<file path="config.mk">
export PLATFORM = ihp-sg13g2
export DESIGN_NAME = inport_arbiter
export DESIGN_NICKNAME = d
export VERILOG_FILES = /design/src/rtl/connect_arb_pkg.sv /design/src/rtl/rr_arbiter.sv /design/src/rtl/inport_arbiter.sv
export SDC_FILE = /design/constraint.sdc
export NUM_CORES = 1
export LEC_CHECK = 0
export ABC_AREA = 1
export BUFFER_PORTS_ARGS = -buffer_cell sg13g2_buf_2
export CORE_ASPECT_RATIO = 1.2
export CORE_MARGIN = 25
export CORE_UTILIZATION = 25
export DETAILED_ROUTE_END_ITERATION = 7
export GPL_TIMING_DRIVEN = 0
export REMOVE_ABC_BUFFERS = 1
export SETUP_SLACK_MARGIN = 0.1
export SLEW_MARGIN = 30
export SYNTH_ARGS = -nofsm -noshare
export SYNTH_HDL_FRONTEND = slang
export SYNTH_HIERARCHICAL = 1
export SYNTH_SLANG_ARGS = --single-unit
</file>
<file path="constraint.sdc">
create_clock -name CLK -period 1.38 [get_ports CLK]
set_clock_uncertainty 0.15 [all_clocks]
set_input_delay 0.207 -clock CLK [delete_from_list [all_inputs] [get_ports CLK]]
set_output_delay 0.207 -clock CLK [all_outputs]
set_load 0.005 [all_outputs]
</file>
<file path="src/rtl/connect_arb_pkg.sv">
// Shared types, flit field positions and sizing helpers for the injection-port arbiter.
`ifndef FLIT_BUFFER_DEPTH
`define FLIT_BUFFER_DEPTH 4
`endif
`ifndef FLIT_WIDTH
`define FLIT_WIDTH 16
`endif
`ifndef VC_BITS
`define VC_BITS 1
`endif

package connect_arb_pkg;

    // Field positions for a default-width flit: valid in the MSB, tail right below it.
    localparam int FLIT_VALID_IDX = `FLIT_WIDTH - 1;
    localparam int FLIT_TAIL_IDX  = `FLIT_WIDTH - 2;

    typedef enum logic {
        ARB_IDLE,
        ARB_LOCKED
    } arb_state_t;

    // One extra bit so the counter can hold the full buffer depth.
    function automatic int cred_w(input int depth);
        return $clog2(depth) + 1;
    endfunction

endpackage

</file>
<file path="src/rtl/rr_arbiter.sv">
// Combinational round-robin arbiter: lowest requester at or above ptr wins, wrapping.
module rr_arbiter #(
    parameter int N  = 4,
    parameter int IW = $clog2(N)
) (
    input  logic [N-1:0]  req,
    input  logic [IW-1:0] ptr,
    output logic [N-1:0]  gnt,
    output logic [IW-1:0] gnt_id,
    output logic          any
);

    logic [N-1:0]   mask_lo;
    logic [2*N-1:0] dbl;

    // Lower copy keeps only requesters at/above ptr; upper copy covers the wrap-around.
    always_comb begin
        mask_lo = '0;
        for (int i = 0; i < N; i++) begin
            mask_lo[i] = (IW'(i) >= ptr);
        end
        dbl    = {req, req & mask_lo};
        any    = 1'b0;
        gnt_id = '0;
        for (int j = 0; j < 2 * N; j++) begin
            if (!any && dbl[j]) begin
                any    = 1'b1;
                gnt_id = (j >= N) ? IW'(j - N) : IW'(j);
            end
        end
        gnt = '0;
        if (any) begin
            gnt[gnt_id] = 1'b1;
        end
    end

endmodule

</file>
<file path="src/rtl/inport_arbiter.sv">
// Packet-granular round-robin sharing of one router injection port, with credit flow control.
//
// state      | meaning
// -----------+-------------------------------------------------------------
// ARB_IDLE   | no packet in flight; rr_arbiter picks the winner from rr_ptr
// ARB_LOCKED | owner_q has sent a head flit; port held until its tail fires
`ifndef FLIT_BUFFER_DEPTH
`define FLIT_BUFFER_DEPTH 4
`endif
`ifndef FLIT_WIDTH
`define FLIT_WIDTH 16
`endif
`ifndef VC_BITS
`define VC_BITS 1
`endif

module inport_arbiter
    import connect_arb_pkg::*;
#(
    parameter int N_REQ  = 4,
    parameter int DEPTH  = `FLIT_BUFFER_DEPTH,
    parameter int FLIT_W = `FLIT_WIDTH
) (
    input  logic                     CLK,
    input  logic                     RST_N,
    input  logic [N_REQ*FLIT_W-1:0]  req_flit,
    input  logic [N_REQ-1:0]         req_valid,
    output logic [N_REQ-1:0]         req_ready,
    output logic [FLIT_W-1:0]        send_ports_putFlit_flit_in,
    output logic                     EN_send_ports_putFlit,
    input  logic [`VC_BITS:0]        send_ports_getCredits,
    output logic                     EN_send_ports_getCredits,
    output logic [$clog2(N_REQ)-1:0] grant_id,
    output logic                     locked,
    output logic                     credit_err
);

    localparam int IW = $clog2(N_REQ);
    localparam int CW = cred_w(DEPTH);
    // Tail sits directly below the valid bit whatever the flit width.
    localparam int TAIL_IDX = FLIT_W - 1 - (FLIT_VALID_IDX - FLIT_TAIL_IDX);

    arb_state_t    state_q, state_d;
    logic [IW-1:0] owner_q, owner_d;
    logic [IW-1:0] rr_ptr_q, rr_ptr_d;
    logic [IW-1:0] last_gnt_q, last_gnt_d;
    logic [CW-1:0] credits_q, credits_d;
    logic          credit_err_q, credit_err_d;

    logic [N_REQ-1:0]  arb_gnt;
    logic [IW-1:0]     arb_id;
    logic              arb_any;
    logic [N_REQ-1:0]  winner_oh;
    logic [IW-1:0]     winner_id;
    logic              winner_vld;
    logic [FLIT_W-1:0] winner_flit;
    logic              winner_tail;
    logic              cred_ok;
    logic              cr_in;
    logic              fire;
    logic              unused_bits;

    rr_arbiter #(.N(N_REQ), .IW(IW)) u_rr (
        .req    (req_valid),
        .ptr    (rr_ptr_q),
        .gnt    (arb_gnt),
        .gnt_id (arb_id),
        .any    (arb_any)
    );

    // While locked the owner is the only candidate; other requesters are ignored.
    always_comb begin
        winner_id  = arb_id;
        winner_vld = arb_any;
        winner_oh  = arb_gnt;
        if (state_q == ARB_LOCKED) begin
            winner_id            = owner_q;
            winner_vld           = req_valid[owner_q];
            winner_oh            = '0;
            winner_oh[owner_q]   = 1'b1;
        end
    end

    // Select the winner's flit slice.
    always_comb begin
        winner_flit = '0;
        for (int i = 0; i < N_REQ; i++) begin
            if (winner_id == IW'(i)) begin
                winner_flit = req_flit[i*FLIT_W +: FLIT_W];
            end
        end
    end

    assign winner_tail = winner_flit[TAIL_IDX];
    assign cred_ok     = (credits_q != '0);
    assign cr_in       = send_ports_getCredits[`VC_BITS];
    assign fire        = RST_N && winner_vld && cred_ok;
    // Requester valid bit and the VC index of returned credits carry no information here.
    assign unused_bits = &{1'b0, winner_flit[FLIT_W-1], send_ports_getCredits};

    assign req_ready                  = (RST_N && cred_ok) ? winner_oh : '0;
    assign EN_send_ports_putFlit      = fire;
    assign send_ports_putFlit_flit_in = fire ? {1'b1, winner_flit[FLIT_W-2:0]} : '0;
    assign EN_send_ports_getCredits   = 1'b1;
    assign locked                     = (state_q == ARB_LOCKED);
    assign grant_id   = ((state_q == ARB_LOCKED) || arb_any) ? winner_id : last_gnt_q;
    assign credit_err = credit_err_q;

    // Next-state: lock on a head flit, release and advance the pointer on a tail flit.
    always_comb begin
        state_d      = state_q;
        owner_d      = owner_q;
        rr_ptr_d     = rr_ptr_q;
        last_gnt_d   = grant_id;
        credits_d    = credits_q;
        credit_err_d = credit_err_q;
        if (fire) begin
            if (winner_tail) begin
                state_d  = ARB_IDLE;
                rr_ptr_d = (winner_id == IW'(N_REQ - 1)) ? '0 : winner_id + IW'(1);
            end else begin
                state_d = ARB_LOCKED;
                owner_d = winner_id;
            end
        end
        if (fire && !cr_in) begin
            credits_d = credits_q - CW'(1);
        end else if (cr_in && !fire) begin
            if (credits_q == CW'(DEPTH)) begin
                credit_err_d = 1'b1;
            end else begin
                credits_d = credits_q + CW'(1);
            end
        end
    end

    // State, pointer and credit registers with synchronous active-low reset.
    always_ff @(posedge CLK) begin
        if (!RST_N) begin
            state_q      <= ARB_IDLE;
            owner_q      <= '0;
            rr_ptr_q     <= '0;
            last_gnt_q   <= '0;
            credits_q    <= CW'(DEPTH);
            credit_err_q <= 1'b0;
        end else begin
            state_q      <= state_d;
            owner_q      <= owner_d;
            rr_ptr_q     <= rr_ptr_d;
            last_gnt_q   <= last_gnt_d;
            credits_q    <= credits_d;
            credit_err_q <= credit_err_d;
        end
    end

endmodule

</file>
After elaboration in Yosys (flattened, before gate mapping)

Index checks and enable logic that the tools add are counted.

Add/subtract/negate cells: 3
Order comparisons: 7
Equality and inequality tests: 5
Multiplexer cells: 37
Bitwise operators: 3
Reductions and logical operators: 31

Operators with widths:

| cell                                                                  | count |
|---|---|
| 15-bit 2-to-1 mux                                                     | 4 |
| 2-bit 2-to-1 mux                                                      | 9 |
| 16-bit 2-to-1 mux                                                     | 1 |
| 1-bit logical AND                                                     | 14 |
| 1-bit 2-to-1 mux                                                      | 14 |
| 4-bit 2-to-1 mux                                                      | 3 |
| 1-bit logical NOT                                                     | 9 |
| 3-bit 2-to-1 mux                                                      | 3 |
| 2-bit by 3-bit < comparator with 1-bit output, second input constant  | 2 |
| 2-bit AND reduction                                                   | 3 |
| 4-bit bitwise AND                                                     | 1 |
| 1-bit demux with 2-bit select                                         | 2 |
| 2-bit == test, second input constant                                  | 2 |
| 1-bit by 2-bit >= comparator with 1-bit output, first input constant  | 2 |
| 2-bit by 1-bit >= comparator with 1-bit output, second input constant | 2 |
| 3-bit by 1-bit adder with 3-bit output, second input constant         | 1 |
| 3-bit == test, second input constant                                  | 1 |
| 3-bit AND reduction                                                   | 1 |
| 3-bit nonzero test                                                    | 1 |
| 3-bit by 1-bit subtractor with 3-bit output, second input constant    | 1 |
| 2-bit by 1-bit adder with 2-bit output, second input constant         | 1 |
| 1-bit binary-select mux with 2-bit select                             | 1 |
| 2-bit by 1-bit == test with 1-bit output, second input constant       | 1 |
| 2-bit >= comparator, first input constant                             | 1 |
| 5 further kinds                                                       | 6 |

Register bits: 11
Bits of input ports: 72
Output and inout bits: 26
Logic and storage cells: 92

Depth between registers and ports, before layout

Depth after elaboration: 32
Gate-level depth with buffers: 19
Mapped depth without buffers: 19

Modules after synthesis

Netlist, hierarchy kept.

Modules (own cells, without submodules):

| module         | times used | cells each | area an instance (µm²) | seq. area each (µm²) |
|---|---|---|---|---|
| inport_arbiter | 1          | 168        | 1953.0                 | 538.9 |
| rr_arbiter     | 1          | 29         | 248.6                  | 0.0 |

Worst setup path after synthesis

Ideal clock, no wire load.

Path type: reg2out
Start point: register rr_ptr_q[0]
End point: output port send_ports_putFlit_flit_in[12]
Arrival: 1189 ps
Required time: 1023 ps
Setup slack: -166 ps
Cell stages (with the launch flop): 16
Buffers on the path: 1
Path through: dfrbpq_1 > inv_2 > nand2_2 > nand2_2 > nand2_2 > nand2_1 > inv_2 > nand2_2 > nand2_2 > nand2_2 > nand2_1 > o21ai_1 > nor2_2 > buf_1 > a22oi_1 > a21oi_1

Longest elaborated chain between the ends: 31
Elaborated cells on any way between the ends: 46
Classes of those cells: order compare: 3; eq/ne: 3; mux: 22; bitwise: 1; reduce/logical: 17

RTL lines:

| what                                           | line                  | source |
|---|---|---|
| start, declared                                | inport_arbiter.sv:45  | `logic [IW-1:0] rr_ptr_q, rr_ptr_d;` |
| start signal, assigned                         | inport_arbiter.sv:149 | `rr_ptr_q <= rr_ptr_d;` |
| 1-bit by 2-bit >= comparator with 1-bit output | rr_arbiter.sv:20      | `mask_lo[i] = (IW'(i) >= ptr);` |
| 4-bit bitwise AND (*)                          | rr_arbiter.sv:22      | `dbl = {req, req & mask_lo};` |
| 1-bit 2-to-1 mux                               | rr_arbiter.sv:26      | `if (!any && dbl[j]) begin` |
| 1-bit logical NOT                              | rr_arbiter.sv:26      |  |
| 1-bit logical AND                              | rr_arbiter.sv:26      |  |
| 1-bit 2-to-1 mux                               | rr_arbiter.sv:26      |  |
| 1-bit logical NOT                              | rr_arbiter.sv:26      |  |
| 1-bit logical AND                              | rr_arbiter.sv:26      |  |
| [... 14 more ...]                              | n/a                   |  |
| 1-bit logical AND                              | rr_arbiter.sv:26      |  |
| 2-bit 2-to-1 mux (*)                           | rr_arbiter.sv:26      |  |
| via arb_id[0]                                  | inport_arbiter.sv:51  | `logic [IW-1:0] arb_id;` |
| 2-bit 2-to-1 mux (*)                           | inport_arbiter.sv:76  | `if (state_q == ARB_LOCKED) begin` |
| 2-bit logical NOT                              | inport_arbiter.sv:88  | `if (winner_id == IW'(i)) begin` |
| 15-bit 2-to-1 mux (3 in series)                | inport_arbiter.sv:88  |  |
| 15-bit 2-to-1 mux (*)                          | inport_arbiter.sv:88  |  |
| 16-bit 2-to-1 mux (*)                          | inport_arbiter.sv:103 | `assign send_ports_putFlit_flit_in = fire ? {1'b1, winner_flit[FLIT_W-2:0]} : '0;` |
| end, declared                                  | inport_arbiter.sv:29  | `output logic [FLIT_W-1:0] send_ports_putFlit_flit_in,` |

Mark *: on every way through the listed nets, which the timed path passes. The rest lies on a longest branch.

Final worst setup path

Start point: register rr_ptr_q[0]
End point: register owner_q[1]

Longest elaborated chain between the ends: 32
Elaborated cells on any way between the ends: 47
Classes of those cells: order compare: 3; eq/ne: 3; mux: 21; bitwise: 2; reduce/logical: 18

RTL lines:

| what                                           | line                  | source |
|---|---|---|
| 1-bit by 2-bit >= comparator with 1-bit output | rr_arbiter.sv:20      |  |
| 4-bit bitwise AND (*)                          | rr_arbiter.sv:22      |  |
| 1-bit 2-to-1 mux                               | rr_arbiter.sv:26      |  |
| 1-bit logical NOT                              | rr_arbiter.sv:26      |  |
| 1-bit logical AND                              | rr_arbiter.sv:26      |  |
| 1-bit 2-to-1 mux                               | rr_arbiter.sv:26      |  |
| 1-bit logical NOT                              | rr_arbiter.sv:26      |  |
| 1-bit logical AND                              | rr_arbiter.sv:26      |  |
| [... 14 more ...]                              | n/a                   |  |
| 1-bit logical AND                              | rr_arbiter.sv:26      |  |
| 2-bit 2-to-1 mux (*)                           | rr_arbiter.sv:26      |  |
| via arb_id[1]                                  | inport_arbiter.sv:51  |  |
| 2-bit 2-to-1 mux (*)                           | inport_arbiter.sv:76  |  |
| 2-bit logical NOT                              | inport_arbiter.sv:88  |  |
| 15-bit 2-to-1 mux (4 in series)                | inport_arbiter.sv:88  |  |
| 1-bit inverter (no line)                       | n/a                   |  |
| 2-bit AND reduction (no line)                  | n/a                   |  |
| end signal, assigned                           | inport_arbiter.sv:148 | `owner_q <= owner_d;` |
| end, declared                                  | inport_arbiter.sv:44  | `logic [IW-1:0] owner_q, owner_d;` |

Marks and branches as above.
A chain may end at the register's enable or synchronous reset.

==> run_results.csv <==
group,metric,value,unit
status,violations,"setup timing",
clocking,clk_path_buf_depth,2,
synthesis,ys_warn_count,4,
sta,hold_violations,0,
detailed_routing,ant_nets,0,
synthesis,synth_cells,197,
placement,gp_congestion,0.543,
clocking,cts.sinks,11,
critical_path,arrival,1820,ps
sta,period_minus_slack,1930,ps
hold_path,worstHoldEndpoint,"credits_q[0]",
detailed_routing,wl,9310,um
grt,grt_pass1_vias,1805,
final_layout,fillers,505,
sta,fin_ws,-549,ps
clocking,htreeDepth,1,
floorplanning,fp.coreArea,8350,um^2
detailed_routing,vias,1894,
floorplanning,nWellTaps,0,
floorplanning,dieArea,20700,um^2
floorplanning,die_y,153,um
final_layout,antenna_cells,0,
final_layout,mostFrequentLayoutCell,"buf_2",
critical_path,max_stage_delay,200,ps
sta,rsz0062_at_grt,"yes",
sta,setup_viol,34,
critical_path,r2r_cells,20,
clocking,clk_pin_slew,50,ps
hold_path,hp-start,"RST_N",
detailed_routing,firstDrtPassIters,4,
job,maxCapViolations,0,
placement,hpwl,6980,um
placement,dpl.cell_count,303,
sta,setup-tns-final,-14690,ps
power,p_leak,297,nW
sta,slew_headroom,91.9,%
grt,gr-usage-all-layers,5.64,%
floorplanning,fp.dieW,136,um
grt,grt_max_degree,9,
clocking,clock_latency,170,ps
hold_path,min_path_cells,3,
sta,drv_fanout,0,
sta,finalCritPeriodShare,140,%
clocking,cts_made_buffers,3,
synthesis,seq_area_frac_synth,24.5,%
status,status,"complete, but fails checks",
grt,grt_pass1_wl,12800,um
detailed_routing,vias_per_cell,5.25,
hold_path,hold_class,"in2reg",
critical_path,crit_chain,"inv_2 > nand2_2 > nand2_2 > nand2_2 > nand4_1 > nand2_1 > nand2_2 > nand2_2 > o21ai_1 > nor2_2 > buf_8 > buf_16 > nand2_2 > nand2_2 > buf_1 > buf_1 > buf_1 > nor3_2 > nand2_1 > a21oi_2",
power,total_power,2.22,mW
critical_path,critPathLaunchType,"flip-flop",
final_layout,multi_input_area,1580,um^2
final_layout,drive_gt1_share,54.6,%
detailed_routing,drc,0,
final_layout,finalNonFillerCells,361,
power,peakVddDrop,6.00,mV
final_layout,fin_nets,434,
placement,portBuffers,91,
clocking,cts_tree,"done",
final_layout,final_cell_mix,"buf_2, buf_1, a22oi_1",
grt,grt_overflow_total,0,
critical_path,reg2reg_slack,-550,ps
critical_path,rr_endpoint,"owner_q[1]",
sta,worst_slew_pin_slew,204,ps
detailed_routing,drt-initial-drc-count,87,
critical_path,cp-startpoint,"rr_ptr_q[0]",
floorplanning,row_count,26,
critical_path,end_kind,"flip-flop",
critical_path,worstPathRequired,1270,ps
synthesis,synth_cell_types,22,
critical_path,path_buf_inv,6,
detailed_routing,post_drt_wl_per_cell,25.8,um
synthesis,synthesis.area,2200,um^2
sta,slew_violations,0,
critical_path,critPathTopFamily,"simple AND/OR/NAND/NOR gates",
synthesis,ys_ff_latch,11,
final_layout,synthToLayoutAreaGrowth,88.4,%
critical_path,rr_startpoint,"rr_ptr_q[0]",
floorplanning,start_util,26.4,%
sta,fmax,0.518,GHz
sta,timing.hold.ws,78.3,ps
critical_path,cp_common_cell,"nand2_2",
critical_path,crit_type,"reg2reg",
synthesis,syn_area_per_cell,11.2,um^2
clocking,cts_root_buffer,"buf_4",
grt,antenna_found_initial,0,
critical_path,crit_slowest_cell,"dfrbpq_2",
power,p_per_area,535,nW/um^2
floorplanning,top_level_ports,98,
final_layout,seqCellArea,543,um^2
critical_path,critical_path_peak_fanout,8,
## synthesized netlist by cell type
cell	count	area (um^2)
nor2b_1	1	9.07
a21oi_1	24	218
o21ai_1	3	27.2
inv_2	4	29.0
inv_1	17	92.5
nand2_2	11	120
nor2_1	10	72.6
a21oi_2	2	29.0
inv_8	1	18.1
nor2_2	12	131
buf_8	1	23.6
nand3_1	12	109
buf_4	1	14.5
nand2b_1	2	18.1
nor3_1	7	63.5
nand2b_2	1	14.5
nand4_1	3	32.7
nand2_1	37	269
buf_1	7	50.8
tiehi	1	7.26
a22oi_1	29	315
dfrbpq_1	11	539
## worst register-to-register path, stage by stage, from the launching register on
cell      delay [ps]
dfrbpq_2         200
inv_2             30
nand2_2           50
nand2_2           30
nand2_2           60
nand4_1           60
nand2_1           70
nand2_2           50
nand2_2           70
o21ai_1          180
nor2_2            80
buf_8             90
buf_16            80
nand2_2           30
nand2_2           60
buf_1             70
buf_1             60
buf_1             70
nor3_2           110
nand2_1          100
a21oi_2           90
## metal layers
metal   part of all wire, %  GRT usage [%]  wire length (um)
Metal4                  2.5              0               235
Metal3                   36           7.94              3320
Metal2                   62           15.3              5750
Metal5                    0              0                 0
## cell type report
type | count | share of cell area [%]
Timing Repair Buffer | 158 | 41.4
Multi-Input combinational cell | 154 | 38.1
Sequential cell | 11 | 13.1
Inverter | 22 | 4.15
Tie cell | 12 | 2.10
Clock buffer | 3 | 1.05
Clock inverter | 1 | 0.131
## through the flow
step / utilization (%) / instance area (um^2) / setup slack [ps]
global route: 49.7 / 4150 / -673
floorplan: - / 2190 / -253
CTS: 44.3 / 3700 / -503
detailed placement: 37.3 / 3110 / -782
global placement: 36.2 / 3020 / -696
finish: 49.7 / 4150 / -549
## registers in the layout (all words and copies together) (netlist names)
name / cells
credits_q: 3
last_gnt_q: 2
owner_q: 2
rr_ptr_q: 2
credit_err: 1
locked: 1
## cells by family after synthesis
kind of cell / share of synthesized area, %
AND/OR/NAND/NOR: 38.1
other: 0.330
buffers and inverters: 10.4
AO/OA/AOI/OAI: 26.7
flip-flops: 24.5
## worst max path at each step
stage | endpoint | slack, ps | depth (start not counted)
6_report | owner_q[1] | -550 | 20
5_1_grt | owner_q[1] | -670 | 20
4_1_cts | send_ports_putFlit_flit_in[14] | -500 | 17
3_5_place_dp | send_ports_putFlit_flit_in[14] | -780 | 19
3_3_place_gp | owner_q[1] | -700 | 13
2_1_floorplan | credits_q[1] | -250 | 13
## what timing repair did
| item | CTS | global route |
|---|---|---|
| setup buffers | 32 | 22 |
| pin swaps | 19 | 30 |
| gates resized for setup | 54 | 48 |
| hold buffers | 0 | 0 |
| setup endpoints to repair | 34 | 34 |
## where the power goes
part / switching, mW / internal, mW / total (mW)
Combinational: 0.722 / 0.794 / 1.52
Sequential: 0.0354 / 0.514 / 0.549
Clock: 0.0722 / 0.0822 / 0.155
(Power assumes the default switching activity.)
